### src/rtl/alu_pkg.sv
// Shared ALU definitions: operation encodings and datapath width.
package alu_pkg;

  localparam int unsigned ALU_W = 32;

  localparam logic [2:0] OP_AND = 3'b000;
  localparam logic [2:0] OP_OR  = 3'b001;
  localparam logic [2:0] OP_ADD = 3'b010;
  localparam logic [2:0] OP_NOR = 3'b100;
  localparam logic [2:0] OP_XOR = 3'b101;
  localparam logic [2:0] OP_SUB = 3'b110;

endpackage

### src/rtl/alu32_addsub.sv
// Shared adder/subtractor: one (WIDTH+1)-bit add, with b inverted plus carry-in for SUB.
module alu32_addsub import alu_pkg::*; #(
  parameter int unsigned WIDTH = ALU_W
) (
  input  logic [WIDTH-1:0] a,
  input  logic [WIDTH-1:0] b,
  input  logic             sub,
  output logic [WIDTH-1:0] sum,
  output logic             carry,
  output logic             sovf
);

  logic [WIDTH-1:0] bx;
  logic [WIDTH:0]   full;

  assign bx   = b ^ {WIDTH{sub}};
  assign full = {1'b0, a} + {1'b0, bx} + {{WIDTH{1'b0}}, sub};
  assign sum  = full[WIDTH-1:0];

  // For SUB the raw carry-out means "no borrow", so invert it to report a borrow.
  assign carry = full[WIDTH] ^ sub;
  assign sovf  = (a[WIDTH-1] == bx[WIDTH-1]) && (sum[WIDTH-1] != a[WIDTH-1]);

endmodule

### src/rtl/alu32.sv
// Execute-stage ALU: logic ops, add/sub, compare and overflow, all registered.
module alu32 import alu_pkg::*; #(
  parameter int unsigned WIDTH = ALU_W
) (
  input  logic             clk,
  input  logic             rst,
  input  logic [WIDTH-1:0] a,
  input  logic [WIDTH-1:0] b,
  input  logic [2:0]       op,
  input  logic             unsig,
  output logic [WIDTH-1:0] aluout,
  output logic             compout,
  output logic             overflow
);

  logic             sub;
  logic [WIDTH-1:0] sum;
  logic             carry;
  logic             sovf;
  logic [WIDTH-1:0] res;
  logic             ovf;
  logic             lt;

  assign sub = (op == OP_SUB);

  alu32_addsub #(.WIDTH(WIDTH)) u_addsub (
    .a     (a),
    .b     (b),
    .sub   (sub),
    .sum   (sum),
    .carry (carry),
    .sovf  (sovf)
  );

  always_comb begin
    res = '0;
    ovf = 1'b0;
    case (op)
      OP_AND: res = a & b;
      OP_OR:  res = a | b;
      OP_NOR: res = ~(a | b);
      OP_XOR: res = a ^ b;
      OP_ADD, OP_SUB: begin
        res = sum;
        ovf = unsig ? sovf : carry;
      end
      default: begin
        res = '0;
        ovf = 1'b0;
      end
    endcase
  end

  // unsig=1 selects two's-complement comparison.
  assign lt = unsig ? ($signed(a) < $signed(b)) : (a < b);

  always_ff @(posedge clk or posedge rst) begin
    if (rst) begin
      aluout   <= '0;
      compout  <= 1'b0;
      overflow <= 1'b0;
    end else begin
      aluout   <= res;
      compout  <= lt;
      overflow <= ovf;
    end
  end

endmodule

### config.mk
export PLATFORM = asap7
export DESIGN_NAME = alu32
export DESIGN_NICKNAME = d
export VERILOG_FILES = /design/src/rtl/alu_pkg.sv /design/src/rtl/alu32_addsub.sv /design/src/rtl/alu32.sv
export SDC_FILE = /design/constraint.sdc
export NUM_CORES = 1
export LEC_CHECK = 0
export BUFFER_PORTS_ARGS = -buffer_cell BUFx3_ASAP7_75t_R
export CAP_MARGIN = 20
export CORE_ASPECT_RATIO = 2
export CORE_UTILIZATION = 37
export CORNER = TC
export DETAILED_ROUTE_END_ITERATION = 7
export PLACE_DENSITY = 0.63
export SYNTH_ARGS = -nofsm -noshare
export SYNTH_HDL_FRONTEND = slang
export SYNTH_SLANG_ARGS = --single-unit
### constraint.sdc
# times in ps, capacitances in fF
create_clock -name clk -period 961 [get_ports clk]
set_input_delay 96.1 -clock clk [delete_from_list [all_inputs] [get_ports clk]]
set_output_delay 96.1 -clock clk [all_outputs]
set_load 5 [all_outputs]
==> results of run 1 <==
==> cells in the mapped netlist (all sizes together) (18+ instances only) <==
| master | number | area share, % |
|---|---|---|
| OA21 | 20 | 1.9 |
| AND3 | 28 | 2.3 |
| NOR2 | 24 | 1.9 |
| OAI21 | 27 | 2.9 |
| OA211 | 63 | 6.8 |
| OR2 | 18 | 1.5 |
| BUF | 82 | 5.9 |
| AO32 | 25 | 2.7 |
| OR3 | 52 | 4.2 |
| INV | 95 | 3.9 |
| AO21 | 114 | 9.3 |
| AND2 | 59 | 4.8 |
| DFFASRHQN | 34 | 12 |
| NAND2 | 70 | 5.7 |
| XNOR2 | 107 | 16 |
| MAJ | 19 | 2.3 |
==> cell type report <==
type	instances	area [sq um]	area share [%]
clock buffer	7	1.25	1.05
sequential	34	12.9	10.8
tap	178	5.19	4.36
tie	34	1.49	1.25
clock inverter	1	0.0875	0.0735
timing repair buffer	109	9.59	8.06
multi-input combinational	739	84.3	70.8
inverter	95	4.20	3.53
==> per-layer routing <==
metal | wire, microns | vias up
M1 | - | 3471
M6 | 0 | 0
M2 | 868 | 5066
M7 | 0 | -
M5 | 106 | 0
M3 | 1790 | 421
M4 | 165 | 73
==> power breakdown <==
group          switching [mW]  internal, mW
Combinational          0.0876        0.0816
Sequential            0.00182        0.0399
Clock                  0.0178        0.0260
==> logic make-up after synthesis <==
group	after synthesis
adder cells (fa/ha/maj)	20
buffers and inverters	177
XOR/XNOR	113
other	1
flip-flops	34
AND/OR/NAND/NOR	302
AO/OA/AOI/OAI	304
==> worst max-delay path by stage <==
stage	startpoint	to	slack, ps	depth (start not counted)
after floorplan	op[2]	overflow$_DFF_PP0_	361	16
after global placement	op[1]	aluout[29]$_DFF_PP0_	293	12
after detailed placement	op[1]	aluout[29]$_DFF_PP0_	291	12
after CTS	op[1]	aluout[29]$_DFF_PP0_	345	12
after global routing	op[0]	aluout[29]$_DFF_PP0_	322	12
final	op[1]	aluout[29]$_DFF_PP0_	326	12
==> flip-flops by register name (all words and copies together) (netlist names) <==
register	cells
compout	1
overflow	1
aluout	32
==> cell usage in the layout, fill, tap and decap left out, drive strengths merged, types with 20 or more instances in the layout <==
cell       synthesis  routed
AO32              25      25
OA21              20      20
AND2              59      59
AND3              28      28
AO21             114     114
XNOR2            107     107
OA211             63      63
OAI21             27      27
NOR2              24      24
DFFASRHQN         34      34
OR3               52      52
BUF               82     116
INV               95      96
NAND2             70      70
TIEHI              1      34
==> tightest hold or removal path: cells and delay by family <==
kind	cells	cell delay, ps
buffers and inverters	3	67
==> results_tabular.tex, run 1 <==
\begin{tabular}{lr}
\hline
Metric & Value \\
\hline
\multicolumn{2}{l}{\textbf{Status}} \\
\quad Outcome & completed \\
\multicolumn{2}{l}{\textbf{Routing}} \\
\quad Drt total wl & 2930 microns \\
\quad Drt via density & 7.54 \\
\quad Number of violations reported at the end of detailed-routing iteration 0 & 217 \\
\quad Drt drc & 0 \\
\quad Iteration count of the initial detailed-routing pass & 4 \\
\quad Overall via count from detail\_route & 9031 \\
\quad Routed Antenna Nets & 0 \\
\quad Average wire per standard cell & 2.45 microns \\
\multicolumn{2}{l}{\textbf{Synthesis}} \\
\quad Simple-Gate Fraction of Synth Area & 25.9\% \\
\quad Combinational family with the most area after synthesis & compound AO/OA/AOI/OAI gates \\
\quad Parity-gate share of the synthesized area counting xor and xnor cells & 16.8\% \\
\quad Share of async-settable or async-resettable flops after synthesis & 100\% \\
\quad Post-Synthesis Mean Instance Area & 0.113 sq um \\
\quad Sequential share of the synthesized area & 12.0\% \\
\quad Dominant register cell in the synthesized netlist & DFFASRHQNx1\_ASAP7\_75t\_R \\
\quad Post-synthesis compound-gate area fraction & between 30\% and 40\% \\
\quad Total standard cell area after synthesis & between 100 and 150 sq um \\
\quad Number of warnings issued by yosys & 1 \\
\quad Number of distinct library cells after synthesis & 47 \\
\quad Number of storage elements in the synthesis netlist & 34 \\
\quad Adder and majority cell fraction of the synthesized area & 2.50\% \\
\quad Gate count of the mapped netlist & approximately 950 \\
\multicolumn{2}{l}{\textbf{Global routing}} \\
\quad Wire length of the first global-routing pass & 4440 microns \\
\quad Via count of the first global-routing pass & 8432 \\
\quad M3 Usage GRT & 25.1\% \\
\quad Global routing usage on M4 & under 10\% \\
\quad M2 track demand over resource & 16.2\% \\
\quad Grt peak-use layer & M3 \\
\quad Combined global-route utilization of all metal layers & 9.59\% \\
\quad Largest net degree at the start of global routing & 68 \\
\quad Total grt overflow & 0 \\
\multicolumn{2}{l}{\textbf{Floorplan}} \\
\quad Floorplan die height & 26.1 microns \\
\quad Floorplan die width & 14.1 microns \\
\quad Std cell rows & 89 \\
\quad Total die area & 368 sq um \\
\quad Top Ports & 104 \\
\quad Effective utilization at floorplan & 37.3\% \\
\quad Placeable core area & 289 sq um \\
\multicolumn{2}{l}{\textbf{Power}} \\
\quad IR drop worst, VDD & 0.588 mV \\
\quad Static power due to leakage & approximately 85 nW \\
\quad Total power divided by cell area & 2140 nW/um\^{}2 \\
\quad Total power draw & 0.255 mW \\
\multicolumn{2}{l}{\textbf{Setup path}} \\
\quad Nature of the critical path startpoint & input pin \\
\quad Type of the worst setup path & in2reg \\
\quad Worst Path Max Fanout & 54 \\
\quad CP Capture Type & flip-flop \\
\quad Crit-path max cell delay & 96 ps \\
\quad Arrival time worst endpoint & 667 ps \\
\quad Total buffers and inverters traversed by the critical path & 3 \\
\quad Slowest stage cell on the critical path & INVx2\_ASAP7\_75t\_R \\
\quad Cell-by-cell trace of the critical path & BUFx3 > INVx2 > OR3x1 > BUFx3 > OA211x2 > OA33x2 > AO211x2 > AO221x2 > AO21x1 > AO21x2 > AOI211x1 > AO211x2 \\
\quad Top Family by Delay on Critical Path & compound AO/OA/AOI/OAI gates \\
\quad Worst EP required & 993 ps \\
\multicolumn{2}{l}{\textbf{STA}} \\
\quad Number of hold violations in the final report & 0 \\
\quad Smallest hold slack & 78.6 ps \\
\quad Worst Max-Slew Pin Slew & 229 ps \\
\quad Achievable clock frequency & 1.57 GHz \\
\quad Setup repair after global routing missed its margin & false \\
\quad Max-slew headroom & between 20 and 30\% \\
\quad \# setup viols final & 0 \\
\quad Tmin final & 635 ps \\
\quad Ratio of final minimum period to clock period & 66.1\% \\
\quad Setup WS post-layout & around 330 ps \\
\quad Pins Over Slew Limit & 0 \\
\quad Setup TNS & 0 ps \\
\multicolumn{2}{l}{\textbf{Placed design}} \\
\quad Instance count after placement with tap cells included & 1189 \\
\quad Dpl cell area & 118 sq um \\
\quad Placer congestion estimate & approximately 0.55 \\
\quad Number of port buffers & 103 \\
\quad Estimated wirelength of the detail-placed design & 2230 microns \\
\quad Worst slack at placement & 291 ps \\
\multicolumn{2}{l}{\textbf{Clock tree}} \\
\quad Clock-pin slew of the registers on the worst-case setup and hold paths & 18 ps \\
\quad Sinks on Clock Net & 34 \\
\quad Maximum clock insertion buffer count & 2 \\
\quad Total of cells resized after clock tree synthesis & 0 \\
\quad Inserted Clock Buffers & 5 \\
\quad Clock tree root driver cell & BUFx8\_ASAP7\_75t\_R \\
\quad Hold-fix buffers, CTS & 0 \\
\quad CTS H-tree depth & 2 \\
\quad CTS tree & built \\
\quad Post-CTS Setup Bufs & 0 \\
\multicolumn{2}{l}{\textbf{Layout}} \\
\quad Final \#Nets & 1089 \\
\quad Non-Filler Instances & 1197 \\
\quad Antenna Cells & 0 \\
\quad Share of post-route cells with drive strength above 1 & 43.2\% \\
\quad Layout Cell Area excl Fill & 119 sq um \\
\quad Number of fillers in the final layout & 1634 \\
\quad Post-route core utilization & 41.1\% \\
\quad Area overhead of the layout relative to synthesis & 10.4\% \\
\multicolumn{2}{l}{\textbf{Min path}} \\
\quad Worst hold-check path type & in2async \\
\multicolumn{2}{l}{\textbf{Flow run}} \\
\quad Max-cap violations & 0 \\
\hline
\end{tabular}
No activity file was read; power rests on OpenSTA's default activity.
==> run 2, diff against run 1 <==
Settings changed: PLACE_DENSITY 0.63 to 0.65.
Clock period 961 ps to 550 ps, I/O delays scaled along.
==> results_tabular.tex, run 2 (synthesis gave the netlist of run 1 again) <==
\begin{tabular}{lr}
\hline
Metric & Value \\
\hline
\multicolumn{2}{l}{\textbf{Floorplan}} \\
\quad Std cell rows & around 90 \\
\quad Placeable core area & a little under 300 sq um \\
\quad Effective utilization at floorplan & 37.3\% \\
\quad Total die area & 368 sq um \\
\quad Floorplan die width & $\sim$14 microns \\
\quad Top Ports & 104 \\
\quad Floorplan die height & 26.1 microns \\
\multicolumn{2}{l}{\textbf{Routing}} \\
\quad Number of violations reported at the end of detailed-routing iteration 0 & a little under 200 \\
\quad Drt total wl & 2890 microns \\
\quad M2 routed wirelength after detailed routing & 861 microns \\
\quad Routed Antenna Nets & 0 \\
\quad Drt drc & 0 \\
\quad Average wire per standard cell & 2.41 microns \\
\quad Iteration count of the initial detailed-routing pass & 4 \\
\quad Overall via count from detail\_route & roughly 9000 \\
\quad Drt via density & 7.47 \\
\quad Sum of M4 wire segment lengths after detailed routing & approximately 150 microns \\
\quad Total M3 wirelength after detailed routing & between 1500 and 2000 microns \\
\multicolumn{2}{l}{\textbf{STA}} \\
\quad Tmin final & about 470 ps \\
\quad \# setup viols final & 0 \\
\quad Achievable clock frequency & 2.13 GHz \\
\quad Worst Max-Slew Pin Slew & 210 ps \\
\quad Number of hold violations in the final report & 0 \\
\quad Max-slew headroom & 34.5\% \\
\quad Setup WS post-layout & around 81 ps \\
\quad Setup TNS & 0 ps \\
\quad Pins Over Slew Limit & 0 \\
\quad Setup repair after global routing missed its margin & false \\
\quad Ratio of final minimum period to clock period & 85.3\% \\
\multicolumn{2}{l}{\textbf{Placed design}} \\
\quad Number of port buffers & 103 \\
\quad Placer congestion estimate & 0.559 \\
\quad Worst slack at placement & a little under 70 ps \\
\quad Estimated wirelength of the detail-placed design & 2240 microns \\
\multicolumn{2}{l}{\textbf{Setup path}} \\
\quad Worst EP required & just under 600 ps \\
\quad Nature of the critical path startpoint & input pin \\
\quad Type of the worst setup path & in2reg \\
\quad Arrival time worst endpoint & 500 ps \\
\quad Worst Path Max Fanout & 83 \\
\quad CP Capture Type & flip-flop \\
\multicolumn{2}{l}{\textbf{Layout}} \\
\quad Area overhead of the layout relative to synthesis & 10.9\% \\
\quad Antenna Cells & 0 \\
\quad Share of post-route cells with drive strength above 1 & 43.5\% \\
\quad Most frequent standard cell in the layout excluding fill and tap cells & AO21x1\_ASAP7\_75t\_R \\
\quad Storage cell area & 12.9 sq um \\
\quad Max FFs per register & 32 \\
\quad Number of fillers in the final layout & 1629 \\
\quad Area used by multi-input combinational logic & about 84 sq um \\
\quad Final \#Nets & around 1100 \\
\quad Largest Register & aluout \\
\quad Top Registers & aluout (32), compout (1), overflow (1) \\
\quad Top library cells by usage in the layout, fill and taps aside & AO21x1\_ASAP7\_75t\_R, BUFx3\_ASAP7\_75t\_R, XNOR2x2\_ASAP7\_75t\_R \\
\quad Post-route core utilization & 41.3\% \\
\multicolumn{2}{l}{\textbf{Clock tree}} \\
\quad Clock-pin slew of the registers on the worst-case setup and hold paths & 17 ps \\
\quad Clock tree root driver cell & BUFx8\_ASAP7\_75t\_R \\
\quad Inserted Clock Buffers & 5 \\
\quad Post-CTS Setup Bufs & 0 \\
\quad Hold-fix buffers, CTS & 0 \\
\quad CTS tree & built \\
\quad CTS H-tree depth & 2 \\
\quad Total of cells resized after clock tree synthesis & 0 \\
\quad Sinks on Clock Net & 34 \\
\quad Maximum clock insertion buffer count & 2 \\
\multicolumn{2}{l}{\textbf{Global routing}} \\
\quad Via count of the first global-routing pass & about 8500 \\
\quad Combined global-route utilization of all metal layers & 9.45\% \\
\quad Largest net degree at the start of global routing & 84 \\
\quad Wire length of the first global-routing pass & 4390 microns \\
\quad Total grt overflow & 0 \\
\multicolumn{2}{l}{\textbf{Power}} \\
\quad IR drop worst, VDD & 1.02 mV \\
\quad Static power due to leakage & 85.5 nW \\
\quad Total power divided by cell area & between 3000 and 4000 nW/um\^{}2 \\
\multicolumn{2}{l}{\textbf{Status}} \\
\quad Outcome & completed \\
\multicolumn{2}{l}{\textbf{Flow run}} \\
\quad Max-cap violations & 0 \\
\multicolumn{2}{l}{\textbf{Min path}} \\
\quad Worst hold-check path type & in2reg \\
\quad Number of cells on the worst hold path & 2 \\
\hline
\end{tabular}
[run 2: changes by cell type in the layout (fill, tap and decap cells not counted)]
| cell | change |
|---|---|
| INVx4_ASAP7_75t_R | -1 |
| BUFx3_ASAP7_75t_R | +3 |
| BUFx6f_ASAP7_75t_R | +3 |
[run 2: path summary, 6_finish.rpt]
kind,start,end
max in group asynchronous,rst,aluout[29]$_DFF_PP0_
worst min-delay path,op[1],aluout[0]$_DFF_PP0_
min in group asynchronous,rst,aluout[19]$_DFF_PP0_
worst max-delay path,op[2],aluout[29]$_DFF_PP0_
[run 2: metal layers]
layer	track usage (%)	vias to the layer above	share of wire (%)
M2	15.8	5042	30
M3	24.6	379	61
M5	2.91	0	4.0
M1	-	3482	-
M7	0	-	0
M6	0	0	0
M4	1.34	78	5.2
[run 2: power by group]
| group | internal [mW] | total (mW) | switching [mW] |
|---|---|---|---|
| combinational | 0.144 | 0.297 | 0.153 |
| clock | 0.0370 | 0.0648 | 0.0278 |
| sequential | 0.0697 | 0.0727 | 0.00291 |
| total | 0.250 | 0.434 | 0.184 |
[run 2: worst max-delay path: stages]
cell	delay [ps]
BUFx3_ASAP7_75t_R	30
AND3x1_ASAP7_75t_R	40
BUFx10_ASAP7_75t_R	38
XNOR2x2_ASAP7_75t_R	57
AO32x1_ASAP7_75t_R	34
AO21x1_ASAP7_75t_R	23
AO221x2_ASAP7_75t_R	45
AO21x1_ASAP7_75t_R	30
AO21x2_ASAP7_75t_R	33
AOI211x1_ASAP7_75t_R	18
AO211x2_ASAP7_75t_R	28
[run 2: area by class of cell]
| class | count | share of cell area (%) |
|---|---|---|
| multi-input cells | 739 | 70.5 |
| repair buffers | 116 | 8.78 |
| inverters | 95 | 3.51 |
| clock buffers | 6 | 0.878 |
| tie cells | 34 | 1.24 |
| well taps | 178 | 4.34 |
| flip-flops and latches | 34 | 10.8 |
[run 2: through the flow]
step | hold slack, ps | instance area [sq um] | power [mW] | instances
3_5_place_dp | 85.8 | 119 | 0.371 | 1196
6_report | 32.3 | 120 | 0.434 | 1202
5_1_grt | 31.0 | 120 | 0.449 | 1202
3_3_place_gp | 85.9 | 119 | 0.370 | 1196
2_1_floorplan | 73.9 | 109 | 0.316 | 984
4_1_cts | 29.0 | 120 | 0.436 | 1202
